`src/rtl/stream_sink.sv`:
```
// Consumer end of a valid/ready stream: drives ready with optional LFSR backpressure,
// checks a programmed number of beats against an incrementing sequence, flags protocol errors.
module stream_sink #(
   parameter int          WIDTH   = 8,
   parameter int          COUNT_W = 16,
   parameter logic [15:0] SEED    = 16'hACE1
) (
   input  logic               i_clk,
   input  logic               i_reset_n,
   input  logic [WIDTH-1:0]   i_data,
   input  logic               i_vld,
   output logic               o_rdy,
   input  logic               i_start,
   input  logic [COUNT_W-1:0] i_len,
   input  logic [WIDTH-1:0]   i_expect,
   input  logic               i_stall_en,
   output logic               o_busy,
   output logic               o_done,
   output logic [COUNT_W-1:0] o_beats,
   output logic               o_err,
   output logic [COUNT_W-1:0] o_err_idx,
   output logic [WIDTH-1:0]   o_err_data,
   output logic [WIDTH-1:0]   o_err_exp,
   output logic               o_proto_err
);

   typedef enum logic [1:0] {
      S_IDLE = 2'd0,
      S_RUN  = 2'd1,
      S_DONE = 2'd2
   } state_t;

   state_t             state;
   state_t             state_nxt;
   logic               rdy_nxt;

   logic [COUNT_W-1:0] len_q;
   logic [WIDTH-1:0]   expect_q;
   logic [15:0]        lfsr;
   logic               lfsr_fb;
   logic               stalled_q;
   logic [WIDTH-1:0]   data_q;

   logic               in_run;
   logic               xfer;
   logic               last_xfer;
   logic               mismatch;
   logic               proto_viol;

   // A beat coinciding with i_start is consumed on the wire but ignored here.
   assign in_run     = (state == S_RUN);
   assign xfer       = in_run && i_vld && o_rdy && !i_start;
   assign last_xfer  = xfer && ((o_beats + COUNT_W'(1)) == len_q);
   assign mismatch   = xfer && (i_data != expect_q);
   assign proto_viol = in_run && stalled_q && (!i_vld || (i_data != data_q));

   // Fibonacci LFSR, taps 16,14,13,11, shifting toward bit 0.
   assign lfsr_fb = lfsr[0] ^ lfsr[2] ^ lfsr[3] ^ lfsr[5];

   // NOTE: every signal assigned in always_comb gets a default first so no latch is inferred.
   always_comb begin
      state_nxt = state;
      rdy_nxt   = 1'b0;
      if (i_start) begin
         state_nxt = (i_len == '0) ? S_DONE : S_RUN;
      end else begin
         case (state)
            S_RUN: begin
               if (last_xfer) state_nxt = S_DONE;
               else           rdy_nxt   = !i_stall_en || lfsr[0];
            end
            default: ;
         endcase
      end
   end

   // NOTE: sequential state uses non-blocking assignments so all flops update together.
   always_ff @(posedge i_clk or negedge i_reset_n) begin
      if (!i_reset_n) begin
         state  <= S_IDLE;
         o_rdy  <= 1'b0;
         o_busy <= 1'b0;
         o_done <= 1'b0;
         lfsr   <= SEED;
      end else begin
         state  <= state_nxt;
         o_rdy  <= rdy_nxt;
         o_busy <= (state_nxt == S_RUN);
         o_done <= (state_nxt == S_DONE);
         lfsr   <= {lfsr_fb, lfsr[15:1]};
      end
   end

   always_ff @(posedge i_clk or negedge i_reset_n) begin
      if (!i_reset_n) begin
         len_q       <= '0;
         expect_q    <= '0;
         o_beats     <= '0;
         o_err       <= 1'b0;
         o_err_idx   <= '0;
         o_err_data  <= '0;
         o_err_exp   <= '0;
         o_proto_err <= 1'b0;
         stalled_q   <= 1'b0;
         data_q      <= '0;
      end else if (i_start) begin
         len_q       <= i_len;
         expect_q    <= i_expect;
         o_beats     <= '0;
         o_err       <= 1'b0;
         o_err_idx   <= '0;
         o_err_data  <= '0;
         o_err_exp   <= '0;
         o_proto_err <= 1'b0;
         stalled_q   <= 1'b0;
         data_q      <= i_data;
      end else begin
         stalled_q <= in_run && i_vld && !o_rdy;
         data_q    <= i_data;
         if (xfer) begin
            o_beats  <= o_beats + COUNT_W'(1);
            expect_q <= expect_q + WIDTH'(1);
         end
         // Only the first mismatch of a run is recorded.
         if (mismatch && !o_err) begin
            o_err      <= 1'b1;
            o_err_idx  <= o_beats;
            o_err_data <= i_data;
            o_err_exp  <= expect_q;
         end
         if (proto_viol) o_proto_err <= 1'b1;
      end
   end

endmodule

```
`config.mk`:
```
export PLATFORM = ihp-sg13g2
export DESIGN_NAME = stream_sink
export DESIGN_NICKNAME = d
export VERILOG_FILES = /design/src/rtl/stream_sink.sv
export SDC_FILE = /design/constraint.sdc
export NUM_CORES = 1
export LEC_CHECK = 0
export BUFFER_PORTS_ARGS = -buffer_cell sg13g2_buf_2
export CORE_ASPECT_RATIO = 0.75
export CORE_UTILIZATION = 54
export DETAILED_ROUTE_END_ITERATION = 8
export GPL_ROUTABILITY_DRIVEN = 0
export GPL_TIMING_DRIVEN = 0
export PLACE_DENSITY = 0.87
export REMOVE_ABC_BUFFERS = 1
export SYNTH_ARGS = -nofsm -noshare
export SYNTH_HDL_FRONTEND = slang
export SYNTH_SLANG_ARGS = --single-unit
```
`constraint.sdc`:
```
create_clock -name i_clk -period 3.9 [get_ports i_clk]
set_input_delay 0.39 -clock i_clk [delete_from_list [all_inputs] [get_ports i_clk]]
set_output_delay 0.39 -clock i_clk [all_outputs]
set_load 0.05 [all_outputs]
```
`ihp-sg13g2_excerpts/config.mk`:
```
# From ihp-sg13g2/config.mk (excerpt)
# A value set with ?= is a default, which the design's own settings replace.
export DONT_USE_CELLS += \
sg13g2_lgcp_1 \
sg13g2_sighold \
sg13g2_slgcp_1 \
sg13g2_dfrbp_2
export MIN_ROUTING_LAYER    ?= Metal2
export MAX_ROUTING_LAYER    ?= Metal5
```
`ihp-sg13g2_excerpts/tech.lef`:
```
# From ihp-sg13g2/lef/sg13g2_tech.lef (excerpt)
LAYER Metal2
  TYPE ROUTING ;
  DIRECTION VERTICAL ;
  PITCH 0.48 ;
  WIDTH 0.20 ;
END Metal2
LAYER Metal3
  TYPE ROUTING ;
  DIRECTION HORIZONTAL ;
  PITCH 0.42 ;
  WIDTH 0.20 ;
END Metal3
LAYER Metal4
  TYPE ROUTING ;
  DIRECTION VERTICAL ;
  PITCH 0.48 ;
  WIDTH 0.20 ;
END Metal4
LAYER Metal5
  TYPE ROUTING ;
  DIRECTION HORIZONTAL ;
  PITCH 0.42 ;
  WIDTH 0.20 ;
END Metal5
# From ihp-sg13g2/lef/sg13g2_stdcell.lef (excerpt)
SITE CoreSite
  CLASS CORE ;
  SIZE 0.48 BY 3.78 ;
END CoreSite
```
`ihp-sg13g2_excerpts/setRC.tcl`:
```
# From ihp-sg13g2/setRC.tcl (excerpt)
# Resistance in kohm and capacitance in pF, per um of wire. Final timing uses extracted values instead.
set_layer_rc -layer Metal2 -resistance 2.53519E-03 -capacitance 1.69121E-04
set_layer_rc -layer Metal3 -resistance 1.54329E-03 -capacitance 1.82832E-04
set_layer_rc -layer Metal4 -resistance 6.31424E-04 -capacitance 1.66454E-04
set_layer_rc -layer Metal5 -resistance 6.84051E-04 -capacitance 8.57431E-05
set_wire_rc -signal -resistance 2.07259E-03 -capacitance 1.73072E-04
set_wire_rc -clock -resistance 2.48603E-03 -capacitance 1.44812E-04
```
`ihp-sg13g2_excerpts/cells.lib`:
```
/* Excerpt of the cell library that the flow read, with its values unchanged. Cells: for some kinds
   of gate, the type with the most instances after synthesis of the first run. It also covers part
   of the worst setup path after layout of the first run. Delay tables are given for some arcs of
   that path. Other cells, attributes and tables are omitted. */
/* ihp-sg13g2/lib/sg13g2_stdcell_typ_1p20V_25C.lib */
library (sg13g2_stdcell_typ_1p20V_25C) {
  delay_model : table_lookup;
  capacitive_load_unit (1,pf);
  leakage_power_unit : "1pW";
  time_unit : "1ns";
  voltage_unit : "1V";
  input_threshold_pct_fall : 50;
  input_threshold_pct_rise : 50;
  nom_temperature : 25;
  nom_voltage : 1.2;
  output_threshold_pct_fall : 50;
  output_threshold_pct_rise : 50;
  slew_lower_threshold_pct_fall : 20;
  slew_lower_threshold_pct_rise : 20;
  slew_upper_threshold_pct_fall : 80;
  slew_upper_threshold_pct_rise : 80;
  operating_conditions (sg13g2_stdcell_typ_1p20V_25C) {
    process : 1;
    temperature : 25;
    voltage : 1.2;
  }
  lu_table_template (TIMING_DELAY_7x7ds1) {
    variable_1 : input_net_transition;
    variable_2 : total_output_net_capacitance;
  }
  cell (sg13g2_and4_1) {
    area : 14.5152;
    pin (X) {
      direction : "output";
      function : "(A*B*C*D)";
      max_capacitance : 0.3;
      timing () {
        related_pin : "D";
        timing_sense : positive_unate;
        timing_type : combinational;
        cell_rise (TIMING_DELAY_7x7ds1) {
          index_1 ("0.0186, 0.0966, 0.174, 0.3294, 0.6408, 1.263, 2.5074");
          index_2 ("0.001, 0.0234, 0.039, 0.0648, 0.108, 0.18, 0.3");
          values ( \
            "0.139669, 0.222515, 0.268042, 0.340424, 0.460277, 0.659686, 0.992166", \
            "0.167619, 0.250848, 0.296248, 0.368772, 0.488779, 0.688332, 1.02136", \
            "0.188147, 0.272422, 0.317811, 0.390374, 0.51056, 0.710065, 1.04319", \
            "0.219707, 0.306693, 0.352879, 0.425586, 0.545731, 0.74549, 1.07782", \
            "0.266848, 0.358678, 0.406037, 0.478739, 0.599117, 0.799065, 1.13135", \
            "0.328531, 0.433812, 0.482444, 0.556144, 0.67682, 0.876498, 1.209", \
            "0.406744, 0.535035, 0.590055, 0.667628, 0.790693, 0.991839, 1.32368" \
          );
        }
      }
    }
    pin (A) {
      direction : "input";
      capacitance : 0.00236977;
    }
    pin (B) {
      direction : "input";
      capacitance : 0.00249579;
    }
    pin (C) {
      direction : "input";
      capacitance : 0.00249119;
    }
    pin (D) {
      direction : "input";
      capacitance : 0.00249915;
    }
  }
  cell (sg13g2_buf_1) {
    area : 7.2576;
    pin (X) {
      direction : "output";
      function : "A";
      max_capacitance : 0.3;
      timing () {
        related_pin : "A";
        timing_sense : positive_unate;
        timing_type : combinational;
        cell_fall (TIMING_DELAY_7x7ds1) {
          index_1 ("0.0186, 0.0966, 0.174, 0.3294, 0.6408, 1.263, 2.5074");
          index_2 ("0.001, 0.0234, 0.039, 0.0648, 0.108, 0.18, 0.3");
          values ( \
            "0.0526983, 0.107891, 0.142774, 0.200168, 0.296146, 0.455843, 0.722237", \
            "0.0854813, 0.142136, 0.177085, 0.234525, 0.330515, 0.491617, 0.756459", \
            "0.105421, 0.163464, 0.198522, 0.256115, 0.352066, 0.511884, 0.778005", \
            "0.132725, 0.194589, 0.229552, 0.287209, 0.383192, 0.54323, 0.809102", \
            "0.16867, 0.237272, 0.27227, 0.32979, 0.425438, 0.585066, 0.851331", \
            "0.212305, 0.292907, 0.329177, 0.387075, 0.482603, 0.641712, 0.908017", \
            "0.262584, 0.362418, 0.402889, 0.463657, 0.559591, 0.719389, 0.985341" \
          );
        }
      }
    }
    pin (A) {
      direction : "input";
      capacitance : 0.00226339;
    }
  }
  cell (sg13g2_dfrbpq_1) {
    area : 48.9888;
    cell_leakage_power : 510.516;
    pin (Q) {
      direction : "output";
      function : "IQ";
      max_capacitance : 0.3;
    }
    pin (CLK) {
      direction : "input";
      capacitance : 0.00276968;
    }
    pin (D) {
      direction : "input";
      capacitance : 0.00141962;
    }
    pin (RESET_B) {
      direction : "input";
      capacitance : 0.00508666;
    }
    ff (IQ,IQN) {
      clear : "RESET_B'";
      clocked_on : "CLK";
      next_state : "D";
    }
  }
  cell (sg13g2_mux2_1) {
    area : 18.144;
    cell_leakage_power : 246.339;
    pin (X) {
      direction : "output";
      function : "(!S*A0)+(S*A1)";
      max_capacitance : 0.3;
    }
    pin (A0) {
      direction : "input";
      capacitance : 0.00278055;
    }
    pin (A1) {
      direction : "input";
      capacitance : 0.00288461;
    }
    pin (S) {
      direction : "input";
      capacitance : 0.00505031;
    }
  }
  cell (sg13g2_nand2_1) {
    area : 7.2576;
    cell_leakage_power : 81.2456;
    pin (Y) {
      direction : "output";
      function : "!(A*B)";
      max_capacitance : 0.3;
      timing () {
        related_pin : "B";
        timing_sense : negative_unate;
        timing_type : combinational;
        cell_fall (TIMING_DELAY_7x7ds1) {
          index_1 ("0.0186, 0.0966, 0.174, 0.3294, 0.6408, 1.263, 2.5074");
          index_2 ("0.001, 0.0234, 0.039, 0.0648, 0.108, 0.18, 0.3");
          values ( \
            "0.0350609, 0.128175, 0.191859, 0.297118, 0.473446, 0.766725, 1.25585", \
            "0.0596944, 0.16506, 0.229528, 0.335047, 0.5114, 0.805367, 1.2942", \
            "0.0739712, 0.196359, 0.264002, 0.370969, 0.547623, 0.84148, 1.33094", \
            "0.0923331, 0.247586, 0.323694, 0.43819, 0.618674, 0.913244, 1.40263", \
            "0.116725, 0.327295, 0.421046, 0.55329, 0.750662, 1.05624, 1.54838", \
            "0.151386, 0.445147, 0.56843, 0.735453, 0.970356, 1.31214, 1.83084", \
            "0.202186, 0.606791, 0.781096, 1.00635, 1.30755, 1.72415, 2.31785" \
          );
        }
      }
    }
    pin (A) {
      direction : "input";
      capacitance : 0.00288593;
    }
    pin (B) {
      direction : "input";
      capacitance : 0.00297812;
    }
  }
  cell (sg13g2_o21ai_1) {
    area : 9.072;
    cell_leakage_power : 126.64;
    pin (Y) {
      direction : "output";
      function : "!((A1+A2)*B1)";
      max_capacitance : 0.3;
    }
    pin (A1) {
      direction : "input";
      capacitance : 0.00337155;
    }
    pin (A2) {
      direction : "input";
      capacitance : 0.0033406;
    }
    pin (B1) {
      direction : "input";
      capacitance : 0.00320963;
    }
  }
  cell (sg13g2_xnor2_1) {
    area : 14.5152;
    cell_leakage_power : 194.767;
    pin (Y) {
      direction : "output";
      function : "!(A^B)";
      max_capacitance : 0.3;
    }
    pin (A) {
      direction : "input";
      capacitance : 0.00562179;
    }
    pin (B) {
      direction : "input";
      capacitance : 0.00508831;
    }
  }
}
```
== Cells and area after synthesis of the first run, for the excerpt's cell types ==
{| class="wikitable"
|+ Cells by type
! cell !! count !! area (um^2)
|-
| dfrbpq_1 || 104 || 5094.8
|-
| o21ai_1 || 70 || 635.0
|-
| nand2_1 || 53 || 384.7
|-
| mux2_1 || 23 || 417.3
|-
| xnor2_1 || 23 || 333.8
|-
| buf_1 || 22 || 159.7
|-
| and4_1 || 4 || 58.1
|-
| types not in the excerpt (27) || 206 || 2198.8
|-
| total || 505 || 9282.2
|}

== Worst setup path after layout of the first run, arc by arc ==
Extracted parasitics: loads include the wires, and delays are computed at the effective capacitance, not at the whole load.

* Kind: input to register
* Arrival at the input port: 0.3900 ns

{| class="wikitable"
|+ Arc by arc
! cell !! arc !! edge in and out !! input wire delay (ns) !! slew at the input (ns) !! fanout !! load capacitance (pF) !! arc delay (ns) !! arrival at the output (ns)
|-
| buf_2 || A -> X || fall -> fall || 0.0000 || 0.0001 || 2 || 0.0108 || 0.0655 || 0.4555
|-
| buf_1 || A -> X || fall -> fall || 0.0002 || 0.0284 || 4 || 0.0306 || 0.1277 || 0.5834
|-
| buf_1 || A -> X || fall -> fall || 0.0010 || 0.1006 || 6 || 0.0301 || 0.1580 || 0.7423
|-
| buf_1 || A -> X || fall -> fall || 0.0002 || 0.0993 || 8 || 0.0309 || 0.1595 || 0.9021
|-
| nor2b_1 || A -> Y || fall -> rise || 0.0003 || 0.1016 || 3 || 0.0126 || 0.1351 || 1.0375
|-
| and4_1 || D -> X || rise -> rise || 0.0001 || 0.1283 || 1 || 0.0026 || 0.1818 || 1.2194
|-
| buf_1 || A -> X || rise -> rise || 0.0000 || 0.0379 || 5 || 0.0234 || 0.1235 || 1.3430
|-
| buf_1 || A -> X || rise -> rise || 0.0001 || 0.1016 || 8 || 0.0473 || 0.2167 || 1.5598
|-
| o21ai_1 || B1 -> Y || rise -> fall || 0.0003 || 0.1975 || 2 || 0.0102 || 0.1225 || 1.6826
|-
| nor2_1 || B -> Y || fall -> rise || 0.0002 || 0.0973 || 1 || 0.0030 || 0.0717 || 1.7544
|-
| buf_1 || A -> X || rise -> rise || 0.0000 || 0.0582 || 4 || 0.0319 || 0.1560 || 1.9104
|-
| buf_1 || A -> X || rise -> rise || 0.0005 || 0.1357 || 4 || 0.0308 || 0.1803 || 2.0912
|-
| buf_1 || A -> X || rise -> rise || 0.0010 || 0.1320 || 8 || 0.0414 || 0.2089 || 2.3011
|-
| nand2_1 || B -> Y || rise -> fall || 0.0008 || 0.1738 || 1 || 0.0056 || 0.0989 || 2.4008
|-
| o21ai_1 || B1 -> Y || fall -> rise || 0.0000 || 0.0658 || 1 || 0.0039 || 0.0522 || 2.4530
|}

* Arrival: 2.4531 ns
* Data required time: 4.0610 ns
* Slack: 1.6080 ns

==> results of run 1 <==
-- sequential cells by signal, indices dropped and copies added, names as in the netlist --
name	count
stalled_q	1
o_proto_err	1
o_err_idx	16
lfsr	16
state	2
o_done	1
o_err	1
o_rdy	1
expect_q	8
data_q	8
o_err_exp	8
o_err_data	8
o_busy	1
o_beats	16
len_q	16
-- path summary, 6_finish.rpt --
kind                                       to  depth (start not counted)
worst max-delay path            o_err_idx[11]                         15
worst min-delay path                 lfsr[10]                          0
worst max register to register       state[0]                          8
worst min register to register       lfsr[10]                          0
max in group asynchronous       o_err_data[2]                          4
min in group asynchronous       o_err_data[3]                          2
-- worst max-delay path: cells and delay by family --
kind | cells | cell delay (ns)
buffers and inverters | 9 | 1.41
and+or+nand+nor | 4 | 0.49
AOI/OAI and AO/OA | 2 | 0.17
-- metrics by stage --
step / setup slack, ns / hold slack (ns) / power [mW]
CTS: 1.60 / 0.192 / 2.56
global route: 1.43 / 0.184 / 2.62
floorplan: 1.26 / 0.184 / 1.56
detailed placement: 1.31 / 0.186 / 1.64
finish: 1.61 / 0.195 / 2.55
global placement: -0.132 / 0.185 / 1.62
-- routing by layer --
metal / GRT usage, % / vias to the layer above / wire length, µm
Metal5: 0 / - / 38
Metal4: 0.372 / 4 / 826
Metal3: 14.3 / 135 / 8040
Metal2: 22.4 / 1871 / 9280
Metal1: - / 2042 / -
-- where the power goes --
part | internal, mW | switching [mW] | total (mW)
combinational | 0.0636 | 0.0781 | 0.142
clock | 0.620 | 0.310 | 0.930
sequential | 1.46 | 0.0212 | 1.48
total | 2.14 | 0.409 | 2.55
-- cells in the mapped netlist, types with 2 or more instances --
| library cell | instances | area [µm²] |
|---|---|---|
| dfrbpq_1 | 104 | 5090 |
| o21ai_1 | 70 | 635 |
| nand2_1 | 53 | 385 |
| nand2b_1 | 41 | 372 |
| inv_1 | 23 | 125 |
| mux2_1 | 23 | 417 |
| xnor2_1 | 23 | 334 |
| buf_1 | 22 | 160 |
| nor2_1 | 17 | 123 |
| a21oi_1 | 15 | 136 |
| nand4_1 | 15 | 163 |
| buf_2 | 11 | 99.8 |
| xor2_1 | 11 | 160 |
| nand3_1 | 10 | 90.7 |
| nor4_1 | 9 | 98.0 |
| a22oi_1 | 7 | 75.9 |
| and2_1 | 6 | 54.4 |
| buf_8 | 6 | 142 |
| nor2b_1 | 6 | 54.4 |
| and4_1 | 4 | 58.1 |
| buf_16 | 4 | 181 |
| nand3b_1 | 4 | 50.8 |
| nor3_1 | 4 | 36.3 |
| a221oi_1 | 3 | 43.5 |
| or2_1 | 3 | 27.2 |
| a21o_1 | 2 | 25.4 |
| mux2_2 | 2 | 39.9 |
-- kinds of logic after synthesis --
| logic type | Yosys count |
|---|---|
| buffers and inverters | 66 |
| and+or+nand+nor | 179 |
| DFF | 104 |
| muxes | 25 |
| AOI/OAI and AO/OA | 97 |
| xor gates and xnor gates | 34 |
-- layout by cell type, fill, tap and decap left out --
cell,netlist,final
dfrbpq_1,104,104
buf_2,11,89
o21ai_1,70,70
buf_1,22,63
nand2_1,53,53
nand2b_1,41,41
inv_1,23,31
xnor2_1,23,23
mux2_1,23,23
nor2_1,17,17
buf_16,4,16
a21oi_1,15,15
nand4_1,15,15
xor2_1,11,11
nand3_1,10,10
nor4_1,9,9
a22oi_1,7,7
and2_1,6,6
nor2b_1,6,6
and4_1,4,4
nor3_1,4,4
nand3b_1,4,4
a221oi_1,3,3
or2_1,3,3
mux2_2,2,2
a21o_1,2,2
nand2_2,1,1
and3_1,1,1
or4_1,1,1
nor4_2,1,1
nor2_2,1,1
or3_1,1,1
nor3_2,1,1
buf_8,6,1
-- final cells by class --
cell class	count	area [µm²]
Clock buffer	17	749
Clock inverter	8	43.5
Fill cell	790	5760
Inverter	23	125
Multi-Input combinational cell	335	3480
Sequential cell	104	5090
Timing Repair Buffer	152	1260
==> flow_summary.yaml, run 1 <==
min_path:
  hp-class: "reg -> reg"
  min-delay-start: "lfsr[11]"
route:
  dr_total_vias: 4052
  drt_pass1_iterations: 5
  viasPerCell: 6.34
  routed_wl_um: 18200
  drtIter0Drc: 247
  wl_per_cell_um: 28.5
  drc: 0
  ant_nets: 0
run:
  drv_cap: 0
worst_setup_path:
  critPathLaunchType: "input port"
  critPathMostFrequentCell: "buf_1"
  crit_type: "in -> reg"
  regToRegSetupSlack_ns: 1.78
  max_stage_delay_ns: 0.22
  startpoint: "i_start"
  end_kind: "flip-flop"
  r2r-start: "o_beats[4]"
  crit_fanout: 8
  crit_chain: "buf_2, buf_1, buf_1, buf_1, nor2b_1, and4_1, buf_1, buf_1, o21ai_1, nor2_1, buf_1, buf_1, buf_1, nand2_1, o21ai_1"
  cpMaxStageDelayCell: "buf_1"
  worstPathArrival_ns: 2.45
  required_ns: 4.06
floorplanning:
  floorplan.initialDensity_pct: 56.2
  io_pins: 90
  die_x_um: 186
  coreArea_um2: 16500
  nWellTaps: 0
  die_h_um: 149
  row_count: 29
  die_area_um2: 27700
clocking:
  cts_max_path_buffers: 2
  cts_tree: "built"
  cts.sinks: 104
  hold_buffers: 0
  cts_max_level: 4
  cts_buffers: 17
  cts_setup_buffers: 0
  clk_latency_ns: 0.29
  cts_resized: 0
  path_clk_slew_ns: 0.03
  root_buffer: "buf_8"
sta:
  period_share_pct: 58.8
  final-setup-viol-count: 0
  finalSetupTns_ns: 0
  hold_viol_final: 0
  max_freq_mhz: 436
  slew_viol_final: 0
  skew_ns: 0.00391
  fanout_violations: 1
  period_minus_slack_ns: 2.29
  relSlewSlack_pct: 83.0
  rsz0062_at_grt: "no"
  tightest_slew_ns: 0.426
power:
  leakage_nw: 436
  ir_worst_vdd_v: 0.00327
  power_density_nw_per_um2: 237
synth:
  syn_area_um2: 9280
  synth_comb_area_leader: "simple AND/OR/NAND/NOR gates"
  yosysSeqAreaShare_pct: 54.9
  ys_seq_elements: 104
  syn_area_per_cell_um2: 18.4
  synth_compound_area_share_pct: 9.87
  synth-simple-area-share_pct: 17.4
  synth-xor-area-share_pct: 5.32
  syn-instance-count: 505
  synth-main-ff-cell: "dfrbpq_1"
  synthMuxAreaShare_pct: 4.93
  yosysWarnings: 1
  ys_types: 34
global_routing:
  grt-ovfl-total: 0
  grt_max_degree: 17
  track_usage_pct: 9.04
  antenna_found_initial: 0
  grt_pass1_vias: 4095
  grt_first_pass_wirelength_um: 28400
placed_design:
  place_area_um2: 9960
  dp_hpwl_um: 14200
  dp.cells: 614
  io_buffers: 89
finish:
  nets: 670
  syn2layout_area_growth_pct: 15.9
  drive_gt1_share_pct: 17.5
  final_cells: 639
  fin_area_um2: 10800
  n_antenna_cell: 0
  postLayoutCoreUtil_pct: 65.1
status:
  status: "complete, but fails checks"
  violations: "max-fanout violations"
Power figures use the tool's default switching activity.
==> run 2: changes to the inputs <==
Settings changed: CORE_UTILIZATION 54 to 51, PLACE_DENSITY 0.87 to 0.86.
Clock period 3.9 ns to 2 ns, I/O delays scaled along.
==> run 2 against run 1 <==
The flow still finishes with violations (max-fanout violations). Register-to-register slack worse by 1.6 ns. Clock power is 96% higher. Sequential power is 95% higher. Global-route usage is 0.43 points lower. Cell count is 1.1% higher. Sequential share of layout area is 0.44 points lower. Die area is 4.6% higher. Wire length is 1.3% higher. Clock skew is 0.0012 ns higher. Combinational power is 96% higher.
==> flow_summary.yaml, run 2 (synthesis results as in run 1) <==
sta:
  max_freq_mhz: 539
  skew_ns: 0.00515
  fin_ws_ns: 0.143
  relSlewSlack_pct: 88.0
  hold_viol_final: 0
  period_share_pct: 92.8
  final-setup-viol-count: 0
  period_minus_slack_ns: 1.86
  finalSetupTns_ns: 0
  fanout_violations: 1
  hold_slack_ns: 0.0263
  slew_viol_final: 0
  tightest_slew_ns: 0.302
  rsz0062_at_grt: "no"
worst_setup_path:
  end_kind: "flip-flop"
  worstPathArrival_ns: 2.02
  required_ns: 2.16
  crit_fanout: 8
  max_stage_delay_ns: 0.20
  crit_type: "in -> reg"
  crit_chain: "buf_2, buf_1, buf_1, buf_2, nor2b_1, and4_1, buf_1, buf_4, o21ai_1, nor2_1, buf_2, buf_1, buf_4, nand2_1, o21ai_1"
  regToRegSetupSlack_ns: 0.22
  r2r-start: "o_beats[4]"
  critPathMostFrequentCell: "buf_1"
  critPathLaunchType: "input port"
  crit_buf_inv: 9
  r2r_cells: 10
  cp_top_family: "buffers and inverters"
  rr_endpoint: "o_busy"
  cpMaxStageDelayCell: "and4_1"
global_routing:
  grt_pass1_vias: 4172
  grt_first_pass_wirelength_um: 29000
  grt_max_degree: 17
  antenna_found_initial: 0
  grt-ovfl-total: 0
  track_usage_pct: 8.61
clocking:
  cts_max_path_buffers: 2
  root_buffer: "buf_8"
  cts_buffers: 17
  cts.sinks: 104
  clk_latency_ns: 0.29
  cts_max_level: 4
  cts_tree: "built"
  path_clk_slew_ns: 0.03
finish:
  fin_area_um2: 10900
  final_cells: 646
  nFillCells: 885
  final_common_cell: "dfrbpq_1"
  postLayoutCoreUtil_pct: 61.6
  nets: 677
  drive_gt1_share_pct: 19.0
  syn2layout_area_growth_pct: 17.0
  most-common-layout-cells: "104 x dfrbpq_1, 96 x buf_2, 70 x o21ai_1"
  n_antenna_cell: 0
status:
  status: "complete, but fails checks"
  violations: "max-fanout violations"
route:
  wl_per_cell_um: 28.5
  drc: 0
  drt_pass1_iterations: 4
  dr_total_vias: 4049
  metal2_length_um: 9690
  wl_metal4_um: 792
  viasPerCell: 6.27
  drtIter0Drc: 248
  routed_wl_um: 18400
  highest_layer: "Metal5"
  ant_nets: 0
  wl_metal3_um: 7910
floorplanning:
  floorplan.initialDensity_pct: 52.6
  die_h_um: 152
  coreArea_um2: 17600
  nWellTaps: 0
  io_pins: 90
  die_area_um2: 29000
  die_x_um: 191
  row_count: 30
power:
  ir_worst_vdd_v: 0.00712
  leakage_nw: 497
  power_density_nw_per_um2: 459
  fin_total_pwr_mw: 4.99
placed_design:
  io_buffers: 89
  dp.cells: 615
  dp_hpwl_um: 14300
  pre_cts_ws_ns: -0.437
  place_area_um2: 9970
min_path:
  hp-class: "in -> reg"
  hold_depth: 1
  hold_end: "data_q[7]"
  min-delay-start: "i_data[7]"
run:
  drv_cap: 0
==> run 2: layout make-up <==
cell class	count	area (µm²)	share of cell area, %
inverters	23	125	1.15
clock inverters	8	43.5	0.401
clock buffers	17	749	6.90
multi-input cells	335	3480	32.0
repair buffers	159	1370	12.6
flip-flops and latches	104	5090	46.9
==> run 2: how the worst max path moves through the flow <==
| stage | start | endpoint | slack, ns | depth (start not counted) |
|---|---|---|---|---|
| finish | i_start | o_err_idx[15] | 0.14 | 15 |
| floorplan | o_rdy | o_err_data[0] | -0.53 | 5 |
| global route | i_start | o_err_idx[15] | 0.02 | 15 |
| CTS | i_start | o_err_data[2] | 0.05 | 15 |
| detailed placement | i_start | o_err_idx[14] | -0.44 | 15 |
| global placement | i_start | o_err_data[3] | -1.95 | 7 |
==> run 2: routing by layer <==
layer   track usage [%]  vias up
Metal1                -     2065
Metal2             22.0     1863
Metal3             13.2      119
Metal4           0.0910        2
Metal5                0        -
==> run 2: power by group <==
| group | total, mW | switching [mW] | internal [mW] |
|---|---|---|---|
| registers | 2.89 | 0.0409 | 2.85 |
| logic | 0.278 | 0.152 | 0.126 |
| clock network | 1.82 | 0.608 | 1.21 |
| total | 4.99 | 0.801 | 4.18 |
==> run 2: what timing repair did <==
item,CTS,global route
setup buffers,4,1
gates resized for setup,3,7
hold buffers,0,1
setup endpoints to repair,28,29
pin swaps,0,1
hold endpoints to repair,0,1
==> run 3: changes to the inputs <==
==> constraint.sdc (replaced) <==
create_clock -name i_clk -period 2 [get_ports i_clk]
set_input_delay 0.4 -clock i_clk [delete_from_list [all_inputs] [get_ports i_clk]]
set_output_delay 0.4 -clock i_clk [all_outputs]
set_load 0.05 [all_outputs]
==> run 3 against run 2 <==
Highest routed layer unchanged. Die area stayed put. Setup slack better by 0.0019 ns. Utilization is 0.23 points lower. Cell count is 0.46% lower. The run still ends with max-fanout violations unresolved. Clock-buffer cell count stayed put. Sequential cell count stayed put. Worst hold slack better by 0.17 ns. Largest cell class unchanged. Register-to-register slack hardly changed. Critical path depth is 2 lower.
==> flow_summary.yaml, run 3 (synthesis results as in run 1) <==
status:
  status: "complete, but fails checks"
  violations: "max-fanout violations"
worst_setup_path:
  cp-endpoint: "o_err_data[3]"
  cpMaxStageDelayCell: "and4_1"
  critPathLaunchType: "input port"
  max_stage_delay_ns: 0.19
  r2r-start: "o_beats[0]"
  worstPathArrival_ns: 2.02
  end_kind: "flip-flop"
  r2r_cells: 10
  crit_fanout: 8
  cp.depth: 13
  regToRegSetupSlack_ns: 0.22
  crit_type: "in -> reg"
  startpoint: "i_start"
  rr_endpoint: "o_busy"
  cp_top_family: "buffers and inverters"
  crit_buf_inv: 7
  required_ns: 2.16
  crit_chain: "buf_2, buf_2, nor2b_1, and4_1, buf_1, buf_4, o21ai_1, nor2_1, buf_2, buf_1, buf_1, nand2_1, o21ai_1"
finish:
  final_common_cell: "dfrbpq_1"
  nets: 674
  syn2layout_area_growth_pct: 16.6
  final_cells: 643
  postLayoutCoreUtil_pct: 61.3
  fin_area_um2: 10800
  most-common-layout-cells: "104 x dfrbpq_1, 95 x buf_2, 70 x o21ai_1"
  n_antenna_cell: 0
  drive_gt1_share_pct: 18.8
global_routing:
  track_usage_pct: 8.60
  grt-ovfl-total: 0
  grt_pass1_vias: 4167
  antenna_found_initial: 0
  grt_first_pass_wirelength_um: 28900
  grt_max_degree: 17
route:
  drtIter0Drc: 255
  wl_metal3_um: 7940
  ant_nets: 0
  drt_pass1_iterations: 4
  wl_metal4_um: 760
  routed_wl_um: 18400
  drc: 0
  dr_total_vias: 4050
  metal2_length_um: 9700
  wl_per_cell_um: 28.7
  viasPerCell: 6.30
sta:
  hold_viol_final: 0
  skew_ns: 0.00465
  hold_slack_ns: 0.193
  max_freq_mhz: 539
  fin_ws_ns: 0.145
  tightest_slew_ns: 0.302
  finalSetupTns_ns: 0
  rsz0062_at_grt: "no"
  final-setup-viol-count: 0
  period_minus_slack_ns: 1.85
  fanout_violations: 1
  relSlewSlack_pct: 87.9
  slew_viol_final: 0
  period_share_pct: 92.7
clocking:
  clk_latency_ns: 0.29
  path_clk_slew_ns: 0.03
  cts_max_level: 4
  root_buffer: "buf_8"
  cts.sinks: 104
  cts_buffers: 17
  cts_max_path_buffers: 2
  cts_tree: "built"
power:
  fin_total_pwr_mw: 4.98
  leakage_nw: 498
  ir_worst_vdd_v: 0.00712
  power_density_nw_per_um2: 460
floorplanning:
  nWellTaps: 0
  coreArea_um2: 17600
  die_x_um: 191
  row_count: 30
  die_h_um: 152
  floorplan.initialDensity_pct: 52.6
  die_area_um2: 29000
  io_pins: 90
min_path:
  hp-class: "reg -> reg"
placed_design:
  dp.cells: 615
  pre_cts_ws_ns: -0.637
  dp_hpwl_um: 14300
  io_buffers: 89
  place_area_um2: 9970
run:
  drv_cap: 0
[run 3: changes by cell type in the layout (fill, tap and decap cells not counted)]
cell / change
buf_2: -1
buf_4: -1
dlygate4sd3_1: -1
[run 3: worst min-delay path by stage]
stage | start | endpoint | depth (start not counted)
after floorplan | lfsr[11] | lfsr[10] | 0
after CTS | lfsr[11] | lfsr[10] | 0
after global placement | lfsr[6] | lfsr[5] | 0
after global routing | lfsr[4] | lfsr[3] | 0
after detailed placement | lfsr[6] | lfsr[5] | 0
final | lfsr[11] | lfsr[10] | 0
[run 3: report_power, final]
| part | internal (mW) | switching (mW) | total [mW] |
|---|---|---|---|
| registers | 2.85 | 0.0408 | 2.89 |
| logic | 0.124 | 0.152 | 0.276 |
| clock network | 1.21 | 0.607 | 1.82 |
| total | 4.18 | 0.799 | 4.98 |
[run 3: layout make-up]
type / count / area, µm²
flip-flops and latches: 104 / 5090
repair buffers: 156 / 1330
clock buffers: 17 / 749
multi-input cells: 335 / 3480
fillers: 887 / 6820
inverters: 23 / 125
clock inverters: 8 / 43.5
[run 3: repair_timing]
action	in CTS	in global routing
pin swaps	0	1
setup buffers	4	1
resized for setup	7	0
hold endpoints to repair	0	0
hold buffers	0	0
endpoints found under the setup margin	35	30
[run 3: worst register-to-register path, stage by stage, from the launching register on]
cell      delay, ns
dfrbpq_1       0.17
buf_1          0.11
buf_1          0.18
nand4_1        0.12
buf_4          0.12
nor3_2         0.21
mux2_1         0.25
a221oi_1       0.17
nand4_1        0.14
buf_2          0.12
and2_1         0.07
[run 3: metal layers]
metal | up-vias | global-route usage, % | share of wire [%]
Metal1 | 2060 | - | -
Metal2 | 1872 | 22.0 | 53
Metal3 | 116 | 13.2 | 43
Metal4 | 2 | 0.0910 | 4.1
Metal5 | - | 0 | 0.13
